===== src/rtl/store_buffer_pkg.sv =====
// Shared types and helpers for the in-order store buffer and its forwarding merge.
package store_buffer_pkg;

    localparam int STORE_BUFFER_SIZE = 4;
    localparam int SB_ADDR_W         = 32;
    localparam int SB_DATA_W         = 32;

    typedef logic [$clog2(STORE_BUFFER_SIZE)-1:0] store_buffer_idx_t;

    typedef enum logic [1:0] {
        BYTE = 2'b00,
        HALF = 2'b01,
        WORD = 2'b10
    } mem_size_t;

    // One buffered store: word-aligned address, lane-aligned data, byte enables.
    typedef struct packed {
        logic [SB_ADDR_W-1:0] addr;
        logic [SB_DATA_W-1:0] data;
        logic [3:0]           be;
    } sb_entry_t;

    // Byte-enable mask of an access of the given size at byte offset off.
    function automatic logic [3:0] size_to_be(mem_size_t size, logic [1:0] off);
        logic [3:0] mask;
        case (size)
            BYTE:    mask = 4'b0001;
            HALF:    mask = 4'b0011;
            WORD:    mask = 4'b1111;
            default: mask = 4'b0000;
        endcase
        return mask << off;
    endfunction

    // Move LSB-aligned store data into the byte lanes it will occupy.
    function automatic logic [SB_DATA_W-1:0] lane_align(logic [SB_DATA_W-1:0] data, logic [1:0] off);
        return data << {off, 3'b000};
    endfunction

endpackage


===== src/rtl/sb_fwd_merge.sv =====
// Store-to-load forwarding: per-lane youngest-wins selection over live entries [head, tail).
module sb_fwd_merge
    import store_buffer_pkg::*;
#(
    parameter  int DEPTH  = STORE_BUFFER_SIZE,
    parameter  int ADDR_W = SB_ADDR_W,
    localparam int IDX_W  = $clog2(DEPTH),
    localparam int PTR_W  = IDX_W + 1
) (
    input  sb_entry_t         entries_i [DEPTH],
    input  logic [PTR_W-1:0]  head_i,
    input  logic [PTR_W-1:0]  tail_i,
    input  logic              ld_valid_i,
    input  logic [ADDR_W-1:0] ld_addr_i,
    input  logic [1:0]        ld_size_i,
    output logic              fwd_hit_o,
    output logic              fwd_partial_o,
    output logic [31:0]       fwd_data_o
);

    logic [PTR_W-1:0]     occ;
    logic [IDX_W-1:0]     slot;
    logic [3:0]           need;
    logic [3:0]           covered;
    logic [31:0]          merged;
    logic [SB_ADDR_W-1:0] ld_word;

    // Walk entries oldest to youngest so a younger store overwrites an older one per lane.
    always_comb begin
        // NOTE: every variable gets a default before the loop so no latch is inferred.
        occ     = tail_i - head_i;
        need    = size_to_be(mem_size_t'(ld_size_i), ld_addr_i[1:0]);
        ld_word = SB_ADDR_W'({ld_addr_i[ADDR_W-1:2], 2'b00});
        covered = '0;
        merged  = '0;
        slot    = '0;
        for (int k = 0; k < DEPTH; k++) begin
            slot = IDX_W'(head_i + PTR_W'(k));
            if (PTR_W'(k) < occ && entries_i[slot].addr == ld_word) begin
                for (int l = 0; l < 4; l++) begin
                    if (need[l] && entries_i[slot].be[l]) begin
                        covered[l]        = 1'b1;
                        merged[8*l +: 8] = entries_i[slot].data[8*l +: 8];
                    end
                end
            end
        end
        fwd_hit_o     = ld_valid_i && (need != 4'b0000) && (covered == need);
        fwd_partial_o = ld_valid_i && (covered != 4'b0000) && (covered != need);
        fwd_data_o    = ld_valid_i ? merged : '0;
    end

endmodule


===== src/rtl/store_buffer.sv =====
// In-order store buffer: allocate at MEM, commit at ROB retire, drain committed stores to memory.
module store_buffer
    import store_buffer_pkg::*;
#(
    parameter  int DEPTH  = STORE_BUFFER_SIZE,
    parameter  int ADDR_W = SB_ADDR_W,
    parameter  int DATA_W = SB_DATA_W,
    localparam int IDX_W  = $clog2(DEPTH),
    localparam int PTR_W  = IDX_W + 1
) (
    input  logic              clk,
    input  logic              rst_n,
    input  logic              alloc_valid_i,
    output logic              alloc_ready_o,
    input  logic [ADDR_W-1:0] alloc_addr_i,
    input  logic [DATA_W-1:0] alloc_data_i,
    input  logic [1:0]        alloc_size_i,
    output logic [IDX_W-1:0]  alloc_idx_o,
    input  logic              commit_valid_i,
    input  logic [IDX_W-1:0]  commit_idx_i,
    input  logic              flush_i,
    output logic              mem_req_valid_o,
    input  logic              mem_req_ready_i,
    output logic [ADDR_W-1:0] mem_req_addr_o,
    output logic [DATA_W-1:0] mem_req_data_o,
    output logic [3:0]        mem_req_be_o,
    input  logic              ld_valid_i,
    input  logic [ADDR_W-1:0] ld_addr_i,
    input  logic [1:0]        ld_size_i,
    output logic              fwd_hit_o,
    output logic              fwd_partial_o,
    output logic [DATA_W-1:0] fwd_data_o,
    output logic [PTR_W-1:0]  count_o,
    output logic              empty_o,
    output logic              err_o
);

    logic [PTR_W-1:0] head_q, head_d;
    logic [PTR_W-1:0] cmt_q,  cmt_d;
    logic [PTR_W-1:0] tail_q, tail_d;
    logic             err_q,  err_d;
    logic [PTR_W-1:0] count;
    logic             alloc_fire, drain_fire, commit_ok;
    logic [IDX_W-1:0] head_slot, tail_slot;
    sb_entry_t        alloc_entry;
    sb_entry_t        entries_q [DEPTH];

    // Pointer, handshake and error next-state logic.
    always_comb begin
        head_slot       = head_q[IDX_W-1:0];
        tail_slot       = tail_q[IDX_W-1:0];
        count           = tail_q - head_q;
        alloc_ready_o   = (count != PTR_W'(DEPTH)) && !flush_i;
        alloc_fire      = alloc_valid_i && alloc_ready_o;
        mem_req_valid_o = (head_q != cmt_q);
        drain_fire      = mem_req_valid_o && mem_req_ready_i;
        commit_ok       = commit_valid_i && (cmt_q != tail_q);

        head_d = head_q + PTR_W'(drain_fire);
        cmt_d  = cmt_q + PTR_W'(commit_ok);
        // A flush rewinds tail onto the post-commit cmt, dropping only uncommitted stores.
        tail_d = flush_i ? cmt_d : tail_q + PTR_W'(alloc_fire);

        err_d = err_q;
        if (commit_valid_i && !commit_ok) begin
            err_d = 1'b1;
        end
        if (commit_ok && commit_idx_i != cmt_q[IDX_W-1:0]) begin
            err_d = 1'b1;
        end

        alloc_entry.addr = SB_ADDR_W'({alloc_addr_i[ADDR_W-1:2], 2'b00});
        alloc_entry.data = lane_align(alloc_data_i, alloc_addr_i[1:0]);
        alloc_entry.be   = size_to_be(mem_size_t'(alloc_size_i), alloc_addr_i[1:0]);
    end

    // Control state registers.
    always_ff @(posedge clk or negedge rst_n) begin
        // NOTE: sequential state uses non-blocking assignments so all flops update together.
        if (!rst_n) begin
            head_q <= '0;
            cmt_q  <= '0;
            tail_q <= '0;
            err_q  <= 1'b0;
        end else begin
            head_q <= head_d;
            cmt_q  <= cmt_d;
            tail_q <= tail_d;
            err_q  <= err_d;
        end
    end

    // Entry payload storage, written at the tail slot on an accepted allocation.
    always_ff @(posedge clk) begin
        // NOTE: payloads carry no reset; the pointers alone decide which entries are live.
        if (alloc_fire) begin
            entries_q[tail_slot] <= alloc_entry;
        end
    end

    assign mem_req_addr_o = ADDR_W'(entries_q[head_slot].addr);
    assign mem_req_data_o = entries_q[head_slot].data;
    assign mem_req_be_o   = entries_q[head_slot].be;
    assign alloc_idx_o    = tail_slot;
    assign count_o        = count;
    assign empty_o        = (count == '0);
    assign err_o          = err_q;

    sb_fwd_merge #(
        .DEPTH  (DEPTH),
        .ADDR_W (ADDR_W)
    ) u_fwd (
        .entries_i     (entries_q),
        .head_i        (head_q),
        .tail_i        (tail_q),
        .ld_valid_i    (ld_valid_i),
        .ld_addr_i     (ld_addr_i),
        .ld_size_i     (ld_size_i),
        .fwd_hit_o     (fwd_hit_o),
        .fwd_partial_o (fwd_partial_o),
        .fwd_data_o    (fwd_data_o)
    );

endmodule


===== config.mk =====
export PLATFORM = ihp-sg13g2
export DESIGN_NAME = store_buffer
export DESIGN_NICKNAME = d
export VERILOG_FILES = /design/src/rtl/store_buffer_pkg.sv /design/src/rtl/sb_fwd_merge.sv /design/src/rtl/store_buffer.sv
export SDC_FILE = /design/constraint.sdc
export NUM_CORES = 1
export LEC_CHECK = 0
export ABC_AREA = 1
export BUFFER_PORTS_ARGS = -buffer_cell sg13g2_buf_2
export CAP_MARGIN = 5
export CELL_PAD_IN_SITES_DETAIL_PLACEMENT = 0
export CELL_PAD_IN_SITES_GLOBAL_PLACEMENT = 1
export CORE_ASPECT_RATIO = 1.1
export CORE_MARGIN = 20
export CORE_UTILIZATION = 47
export CTS_BUF_LIST = sg13g2_buf_16
export DETAILED_ROUTE_END_ITERATION = 10
export PLACE_DENSITY_LB_ADDON = 0.1
export SYNTH_ARGS = -nofsm -noshare
export SYNTH_HDL_FRONTEND = slang
export SYNTH_SLANG_ARGS = --single-unit

===== constraint.sdc =====
create_clock -name clk -period 2.65 [get_ports clk]
set_clock_uncertainty 0.2 [all_clocks]
set_input_delay 0.53 -clock clk [delete_from_list [all_inputs] [get_ports clk]]
set_output_delay 0.53 -clock clk [all_outputs]
set_load 0.1 [all_outputs]

==> results of run 1 <==
[cell usage after synthesis]
| cell type | number |
|---|---|
| a21o_1 | 1 |
| a21oi_1 | 239 |
| a21oi_2 | 17 |
| a22oi_1 | 15 |
| buf_1 | 88 |
| buf_16 | 25 |
| buf_2 | 50 |
| buf_4 | 47 |
| buf_8 | 50 |
| dfrbpq_1 | 274 |
| inv_1 | 294 |
| inv_2 | 11 |
| inv_4 | 3 |
| inv_8 | 3 |
| mux2_1 | 27 |
| nand2_1 | 1017 |
| nand2_2 | 173 |
| nand2b_1 | 16 |
| nand3_1 | 197 |
| nor2_1 | 275 |
| nor2_2 | 33 |
| nor2b_1 | 18 |
| nor2b_2 | 3 |
| nor3_1 | 3 |
| nor3_2 | 9 |
| o21ai_1 | 416 |
| tiehi | 1 |
| tielo | 1 |
| xnor2_1 | 115 |
| xor2_1 | 5 |
[timing repair]
action | CTS | global route
setup buffers | 44 | 18
pin swaps | 67 | 72
setup endpoints to repair | 127 | 134
resized for setup | 206 | 131
[logic make-up after synthesis]
family	after synthesis
other	2
buffers and inverters	571
AND/OR/NAND/NOR	1744
XOR/XNOR	120
AO/OA/AOI/OAI	688
flip-flops	274
multiplexers	27
[critical path, stage by stage (launching register included)]
cell	delay, ns
dfrbpq_2	0.28
xor2_1	0.21
buf_8	0.15
buf_16	0.09
nand2_1	0.04
nand2_1	0.06
xnor2_1	0.23
nand2_1	0.12
nor2_2	0.08
nand2_2	0.05
nor2_2	0.07
nand2_2	0.13
buf_8	0.11
nor2b_2	0.08
nor2_2	0.06
nand3_1	0.06
nand2_2	0.07
nor3_2	0.15
buf_8	0.12
buf_16	0.08
[path summary, 6_finish.rpt]
| kind | to | startpoint | slack [ns] | cells after the start |
|---|---|---|---|---|
| setup / recovery | fwd_hit_o | head_q[0] | -0.59 | 19 |
| hold reg to reg | err_o | err_o | 0.08 | 1 |
| setup reg to reg | entries_q[140] | head_q[0] | 0 | 20 |
| min in group asynchronous | tail_q[0] | rst_n | 0.24 | 1 |
| max in group asynchronous | err_o | rst_n | 1.69 | 2 |
| hold / removal | err_o | err_o | 0.08 | 1 |
[per-layer routing]
metal   global-route usage  wire [um]  vias to the layer above
Metal5                   0          3                        -
Metal4            0.005316       6145                        2
Metal3              0.1904      47200                      809
Metal2              0.3174      58680                    11370
Metal1                   -          -                    12670
[report_power, final]
part / total [mW] / switching, mW / internal [mW]
clock network: 4.13 / 1.38 / 2.74
logic: 23.8 / 14.3 / 9.49
registers: 9.16 / 0.915 / 8.25
[layout make-up]
class                      instances  area [um^2]
timing repair buffer             908        12200
inverter                         311         1816
multi-input combinational       2579        24120
tie                              266         1931
clock buffer                      50         2268
fill                            4752        32310
sequential                       274        13430
[registers in the layout, summed over array words and instances (netlist names)]
register,flops
head_q,3
entries_q,264
err_o,1
tail_q,3
cmt_q,3
[metrics by stage]
| stage | setup slack (ns) | hold slack (ns) | TNS, ns |
|---|---|---|---|
| finish | -0.5940 | 0.08328 | -17.40 |
| CTS | -0.6284 | 0.08453 | -20.13 |
| detailed placement | -0.4228 | 0.07557 | -20.28 |
| global placement | -0.4089 | 0.07345 | -14.48 |
| global route | -0.7845 | 0.08640 | -27.21 |
| floorplan | -0.6204 | 0.07596 | -52.39 |
==> impl_metrics.ini, run 1 <==
[outcome]
status = finished, violations left
failed_checks = negative setup slack

[grt]
grt_pass1_wl_um = 168900
overflow = 0
grtUsageTotal = 0.1249
antenna_found_initial = 0
grt_max_degree = 9
first_global_vias = 23980

[finish]
mostFrequentLayoutCell = nand2_1
utilization = 0.6332
instances_no_fill = 4388
nNetsFinal = 4493
layout_common_cells = nand2_1, buf_1, o21ai_1, nand2_2, inv_1
n_antenna_cell = 0
area_growth_pct = 33.36
fin_area_um2 = 55770
final_layout_size_suffix_gt1_frac = 0.2582

[clock_tree]
clk_transition_reported_paths_ns = 0.02
cts_tree = built
root_buffer = buf_16
cts_buffers = 44
cts_max_level = 3
cts_buffer_depth = 3
clkLatencyLatePin_ns = 0.28
cts_num_sinks = 274
cts_hold_buf = 0

[drt]
wl_per_cell_um = 25.53
routed_wirelength_um = 112000
viasPerCell = 5.664
drc_errors = 0
dr.pass1.iters = 5
vias = 24850
drt_iter0_markers = 1488
ant_nets = 0

[timing]
drv_slew = 0
period_minus_slack_ns = 3.244
relSlewSlack = 0.8157
rsz0062_at_grt = yes
worstMarginPinSlew_ns = 0.4621
setup_viol = 34
layout_setup_ws_ns = -0.5940
hold_viol = 0
min_period_over_period = 1.224
max_freq_mhz = 308.3
drv_fanout = 0

[floorplan]
start_util = 0.4748
core_um2 = 88080
die_y_um = 352.8
fp.dieArea_um2 = 114500
top_level_ports = 220
tap_cells = 0
die_w_um = 324.4
rows = 82

[logic_synthesis]
muxShareOfSynthArea = 0.01172
synthSimpleGateAreaFrac = 0.3331
synth_comb_area_leader = simple AND/OR/NAND/NOR gates
synth_seq_cells = 274
avgSynthCellArea_um2 = 12.21
ys_top_cells_by_area = dfrbpq_1, nand2_1, o21ai_1
synth_seq_area_share = 0.3210
syn_area_um2 = 41820
postSynthCellCount = 3426
yosys.area_share.xor_xnor = 0.04165
synth_cell_types = 30
netlist.area_leader.share = 0.3210
yosysWarnings = 1
yosys.area.top_type = dfrbpq_1
synth_compound_area_frac = 0.1522

[min_path]
hp-class = reg -> reg

[placed_design]
dp_hpwl_um = 92350
portBuffers = 217
placed_area_um2 = 51290
gp_congestion = 0.5600
dp.cells = 4290

[job]
max_cap_violations = 0

[setup_path]
crit_path_start_kind = flip-flop
critPathMaxFanout = 8
cp.required_ns = 1.92
critPathKind = reg -> out
end_kind = output pin
critical_path_arrival_ns = 2.51

[pwr]
p_per_area_nw_per_um2 = 664.5
p_total_mw = 37.06
p_leak_nw = 2446
ir_worst_vdd_mv = 20.14
(Power assumes the default switching activity.)
==> run 2: changes to the inputs <==
==> constraint.sdc (replaced) <==
create_clock -name clk -period 2.65 [get_ports clk]
set_clock_uncertainty 0.2 [all_clocks]
set_input_delay 0.1325 -clock clk [delete_from_list [all_inputs] [get_ports clk]]
set_output_delay 0.1325 -clock clk [all_outputs]
set_load 0.1 [all_outputs]
==> run 2 against run 1 <==
The run still ends with negative setup slack unresolved. Largest power group unchanged. Flip-flop and latch count stayed put. Sequential share of layout area is 2.4 points higher. Largest cell class unchanged. Sequential power hardly changed. Critical path depth is 1 higher. Highest routed layer is now Metal4. Count of clock-buffer cells in the layout stayed put. Die area stayed put.
==> impl_metrics.ini, run 2 (synthesis gave the netlist of run 1 again) <==
[finish]
top_register = entries_q
utilization = 0.5751
n_antenna_cell = 0
area_growth_pct = 21.13
fin_area_um2 = 50650
nNetsFinal = 4229
layout_common_cells = nand2_1, o21ai_1, inv_1, nand2_2, dfrbpq_1
largest_register_ffs = 264
mostFrequentLayoutCell = nand2_1
final_layout_size_suffix_gt1_frac = 0.2105

[drt]
wl_metal3_um = 45150
drt_iter0_markers = 1307
viasPerCell = 5.637
drc_errors = 0
ant_nets = 0
metal4_length_um = 4314
wl_per_cell_um = 25.20
dr.pass1.iters = 5
metal2Wirelength_um = 54470
routed_wirelength_um = 103900
vias = 23250

[setup_path]
critPathMaxFanout = 8
cp.buffers_inverters = 7
cpMaxStageDelayCell = dfrbpq_2
end_kind = output pin
crit_path_start_kind = flip-flop
critical_path_arrival_ns = 2.48
cpLargestDelayFamily = buffers and inverters
critPathKind = reg -> out
path_cells = xor2_1 -> buf_2 -> buf_8 -> nand2_2 -> nand2_2 -> xnor2_1 -> nand2_1 -> nor2_2 -> inv_2 -> nor2_2 -> nand2_2 -> buf_8 -> nor3_2 -> buf_8 -> buf_16 -> nand2_1 -> nand2_1 -> nand2_2 -> a21oi_2 -> buf_16
crit_top_cell = nand2_2
cp.required_ns = 2.32
max_stage_delay_ns = 0.28

[timing]
worstMarginPinSlew_ns = 0.4594
drv_slew = 0
hold_viol = 0
min_period_over_period = 1.061
relSlewSlack = 0.8168
max_freq_mhz = 355.6
layout_setup_ws_ns = -0.1621
rsz0062_at_grt = yes
period_minus_slack_ns = 2.812
drv_fanout = 0
setup_viol = 34

[grt]
overflow = 0
grt_max_degree = 9
first_global_vias = 22560
grt_pass1_wl_um = 156300
antenna_found_initial = 0
grtUsageTotal = 0.1155

[placed_design]
pre_cts_ws_ns = -0.01590
portBuffers = 217
dp_hpwl_um = 87020
gp_congestion = 0.5649
placed_area_um2 = 46510

[floorplan]
die_w_um = 324.4
tap_cells = 0
start_util = 0.4748
die_y_um = 352.8
fp.dieArea_um2 = 114500
top_level_ports = 220
core_um2 = 88080
rows = 82

[clock_tree]
clkLatencyLatePin_ns = 0.28
cts_buffers = 44
clk_transition_reported_paths_ns = 0.02
cts_tree = built
root_buffer = buf_16
cts_num_sinks = 274
cts_max_level = 3
cts_buffer_depth = 3

[pwr]
p_per_area_nw_per_um2 = 635.7
ir_worst_vdd_mv = 20.83
p_leak_nw = 2647

[outcome]
status = finished, violations left
failed_checks = negative setup slack

[job]
max_cap_violations = 0

[min_path]
hp-class = in -> reg
## run 2: cell types whose count changed in the layout (fill, tap and decap cells not counted), moves of 27 or more
| cell | before | now |
|---|---|---|
| a21oi_2 | 186 | 58 |
| a21oi_1 | 70 | 198 |
| buf_4 | 58 | 31 |
| dlygate4sd3_1 | 0 | 38 |
| buf_16 | 133 | 87 |
| buf_2 | 228 | 255 |
| buf_1 | 440 | 232 |
| buf_8 | 99 | 50 |
## run 2: final cells by class
class | count | area (um^2)
tie cells | 266 | 1931
fillers | 5127 | 37430
repair buffers | 644 | 7940
flip-flops and latches | 274 | 13430
multi-input cells | 2579 | 23290
inverters | 311 | 1798
clock buffers | 50 | 2268
## run 2: final timing paths
check / start / to / slack, ns / cells past startpoint
min in group asynchronous: rst_n / cmt_q[0] / 0.20 / 2
setup reg to reg: head_q[0] / entries_q[202] / 0.11 / 18
setup / recovery: head_q[0] / fwd_data_o[0] / -0.16 / 20
max in group asynchronous: rst_n / head_q[1] / 1.73 / 3
hold reg to reg: err_o / err_o / 0.09 / 1
hold / removal: alloc_data_i[0] / entries_q[4] / 0.05 / 5
## run 2: routing by layer
metal   vias up  share of wire  global-route usage
Metal2    10490           0.52              0.2880
Metal1    12130              -                   -
Metal5        -              0                   0
Metal4        0          0.042            0.002954
Metal3      623           0.43              0.1818
## run 2: repair_timing
action | 4_1_cts | 5_1_grt
cloned | 0 | 0
hold buffers | 39 | 0
setup buffers | 12 | 18
pin swaps | 23 | 58
gates resized for setup | 53 | 151
hold endpoints to repair | 141 | 0
endpoints found under the setup margin | 49 | 210
## run 2: tightest hold or removal path: stages
cell and delay [ns]:
buf_2 0.07, inv_1 0.06, nor3_1 0.12, nand2_2 0.06, o21ai_1 0.05
## run 2: power by group
part	internal (mW)	switching, mW
logic	5.99	13.0
registers	8.25	0.889
clock network	2.74	1.36
## run 2: metrics by stage
stage               hold slack, ns  std cells  setup TNS, ns  power (mW)
floorplan                  0.02517       3690         -32.48       23.73
global placement           0.07213       4005              0       26.87
detailed placement         0.08018       4005       -0.02608       27.23
CTS                       0.006214       4106         -16.70       31.66
global route               0.03542       4124         -11.75       34.26
finish                     0.04690       4124         -4.227       32.20
==> run 3: changes to the inputs <==
--- a/config.mk
+++ b/config.mk
@@ -15,6 +15,7 @@
 export CORE_UTILIZATION = 47
 export CTS_BUF_LIST = sg13g2_buf_16
 export DETAILED_ROUTE_END_ITERATION = 10
+export HOLD_SLACK_MARGIN = 0.15
 export PLACE_DENSITY_LB_ADDON = 0.1
 export SYNTH_ARGS = -nofsm -noshare
 export SYNTH_HDL_FRONTEND = slang
==> run 3 against run 2 <==
Setup slack improved by 0.023 ns. The run still ends with negative setup slack unresolved. Core utilization increased by 5.4 points. Cell count increased by 7.1%. Fmax increased by 0.84%. Highest routed layer is now Metal5. Via count increased by 5.9%. Largest power group unchanged. Critical endpoint is now fwd_data_o[16]. Non-clock buffer count increased by 293. Critical path depth unchanged. Count of clock-buffer cells in the layout unchanged. Flip-flop and latch count unchanged.
==> impl_metrics.ini, run 3 (synthesis gave the netlist of run 1 again) <==
[setup_path]
critical_path_arrival_ns = 2.46
r2r.worst_path.cells = 17
crit_start = head_q[0]
crit_path_start_kind = flip-flop
cp.buffers_inverters = 7
cpLargestDelayFamily = buffers and inverters
end_kind = output pin
endpoint = fwd_data_o[16]
crit_cells = 20
crit_top_cell = buf_8
reg2reg_setup_slack_ns = 0.09
path_cells = xor2_1 -> buf_8 -> buf_4 -> buf_1 -> nand2_1 -> nand2_2 -> xnor2_1 -> nor2_1 -> nand2_1 -> nor2_2 -> nand2_2 -> buf_8 -> buf_8 -> nor3_2 -> buf_8 -> nand2_2 -> o21ai_1 -> nand2_1 -> a21oi_2 -> buf_16
max_stage_delay_ns = 0.28
cpMaxStageDelayCell = dfrbpq_2
reg2reg_to = entries_q[8]
reg2reg_from = head_q[0]
critPathKind = reg -> out
critPathMaxFanout = 8
cp.required_ns = 2.32

[grt]
grt_util_metal3 = 0.1874
antenna_found_initial = 0
metal2_usage = 0.3084
grt_pass1_wl_um = 165600
first_global_vias = 24020
grt.metal4_usage = 0.002769
overflow = 0
grt.busiest_layer = Metal2
grt_max_degree = 9
grtUsageTotal = 0.1215

[timing]
hold_viol = 0
rsz0062_at_grt = yes
period_minus_slack_ns = 2.789
relSlewSlack = 0.8157
drv_fanout = 0
max_freq_mhz = 358.6
worstMarginPinSlew_ns = 0.4621
setup_tns_ns = -3.902
drv_slew = 0
layout_setup_ws_ns = -0.1387
hold_slack_ns = 0.1265
setup_viol = 34
min_period_over_period = 1.052

[pwr]
swShare = 0.4530
combPwrFrac = 0.616
internal_power_mw = 18.73
pwr-share-clk = 0.120
power_frac_seq = 0.264
p_per_area_nw_per_um2 = 617.8
p_switching_mw = 15.51
p_leak_nw = 2453
ir_worst_vdd_mv = 34.18

[finish]
top_register = entries_q
largest_register_ffs = 264
final_layout_size_suffix_gt1_frac = 0.1970
utilization = 0.6294
area_growth_pct = 32.58
instances_no_fill = 4417
layout_common_cells = nand2_1, o21ai_1, dlygate4sd3_1, nand2_2, inv_1
fillers = 4825
n_antenna_cell = 0
mostFrequentLayoutCell = nand2_1
nNetsFinal = 4522

[drt]
dr.pass1.iters = 5
routed_wirelength_um = 109500
ant_nets = 0
viasPerCell = 5.573
drt_iter0_markers = 1313
wl_per_cell_um = 24.78
vias = 24620
drc_errors = 0

[job]
max_cap_violations = 0

[clock_tree]
cts_tree = built
cts_buffers = 44
cts_max_level = 3
cts_buffer_depth = 3
cts_num_sinks = 274
clk_transition_reported_paths_ns = 0.02
clkLatencyLatePin_ns = 0.28
root_buffer = buf_16

[placed_design]
dp_hpwl_um = 87020
gp_congestion = 0.5649
dp.cells = 4005
portBuffers = 217

[floorplan]
rows = 82
top_level_ports = 220
start_util = 0.4748
tap_cells = 0
die_y_um = 352.8
die_w_um = 324.4
fp.dieArea_um2 = 114500
core_um2 = 88080

[outcome]
failed_checks = negative setup slack
status = finished, violations left

[min_path]
hp-class = reg -> reg
## run 3: cell types whose count changed in the layout (fill, tap and decap cells not counted), sizes merged
cell,change
dlygate4sd2,-1
buf,+2
dlygate4sd3,+292
## run 3: worst min path at each step
| stage | startpoint | to | depth (start not counted) |
|---|---|---|---|
| 2_1_floorplan | rst_n | cmt_q[0] | 0 |
| 3_3_place_gp | err_o | err_o | 1 |
| 3_5_place_dp | err_o | err_o | 1 |
| 4_1_cts | entries_q[187] | entries_q[187] | 2 |
| 5_1_grt | entries_q[187] | entries_q[187] | 2 |
| 6_report | entries_q[10] | entries_q[10] | 2 |
## run 3: routing by layer
| metal | share of wire | wire (um) |
|---|---|---|
| Metal2 | 0.53 | 58070 |
| Metal3 | 0.43 | 46670 |
| Metal4 | 0.043 | 4716 |
| Metal5 | 0.00012 | 13 |
## run 3: stage by stage
stage,cell area [um^2],power [mW],worst slack [ns]
final,55440,34.25,-0.1387
after global routing,55440,36.37,-0.3650
after CTS,54620,33.61,-0.2129
after detailed placement,46510,27.23,-0.01590
after global placement,46510,26.87,0.01175
after floorplan,44440,23.73,-0.2470
## run 3: cell type report
class / count / area, um^2 / area share
multi-input combinational: 2579 / 23300 / 0.4202
sequential: 274 / 13430 / 0.2422
tie: 266 / 1931 / 0.03482
clock buffer: 50 / 2268 / 0.04091
timing repair buffer: 937 / 12720 / 0.2294
inverter: 311 / 1798 / 0.03243
## run 3: tightest hold or removal path, cell delays in order (launching register included)
cell	delay, ns
dfrbpq_1	0.17
inv_1	0.05
o21ai_1	0.07
## run 3: power groups by stage
stage / Clock, mW / Sequential [mW] / Combinational [mW]
2_1_floorplan: 0 / 8.82 / 14.9
3_3_place_gp: 0 / 9.12 / 17.7
3_5_place_dp: 0 / 9.18 / 18.1
4_1_cts: 4.15 / 9.02 / 20.4
5_1_grt: 4.31 / 9.22 / 22.8
6_report: 4.11 / 9.06 / 21.1
## run 3: timing repair
action | CTS | global route
resized for setup | 53 | 152
pin swaps | 23 | 63
endpoints found under the hold margin | 281 | 0
setup endpoints to repair | 49 | 120
hold buffers | 332 | 0
setup buffers | 12 | 20
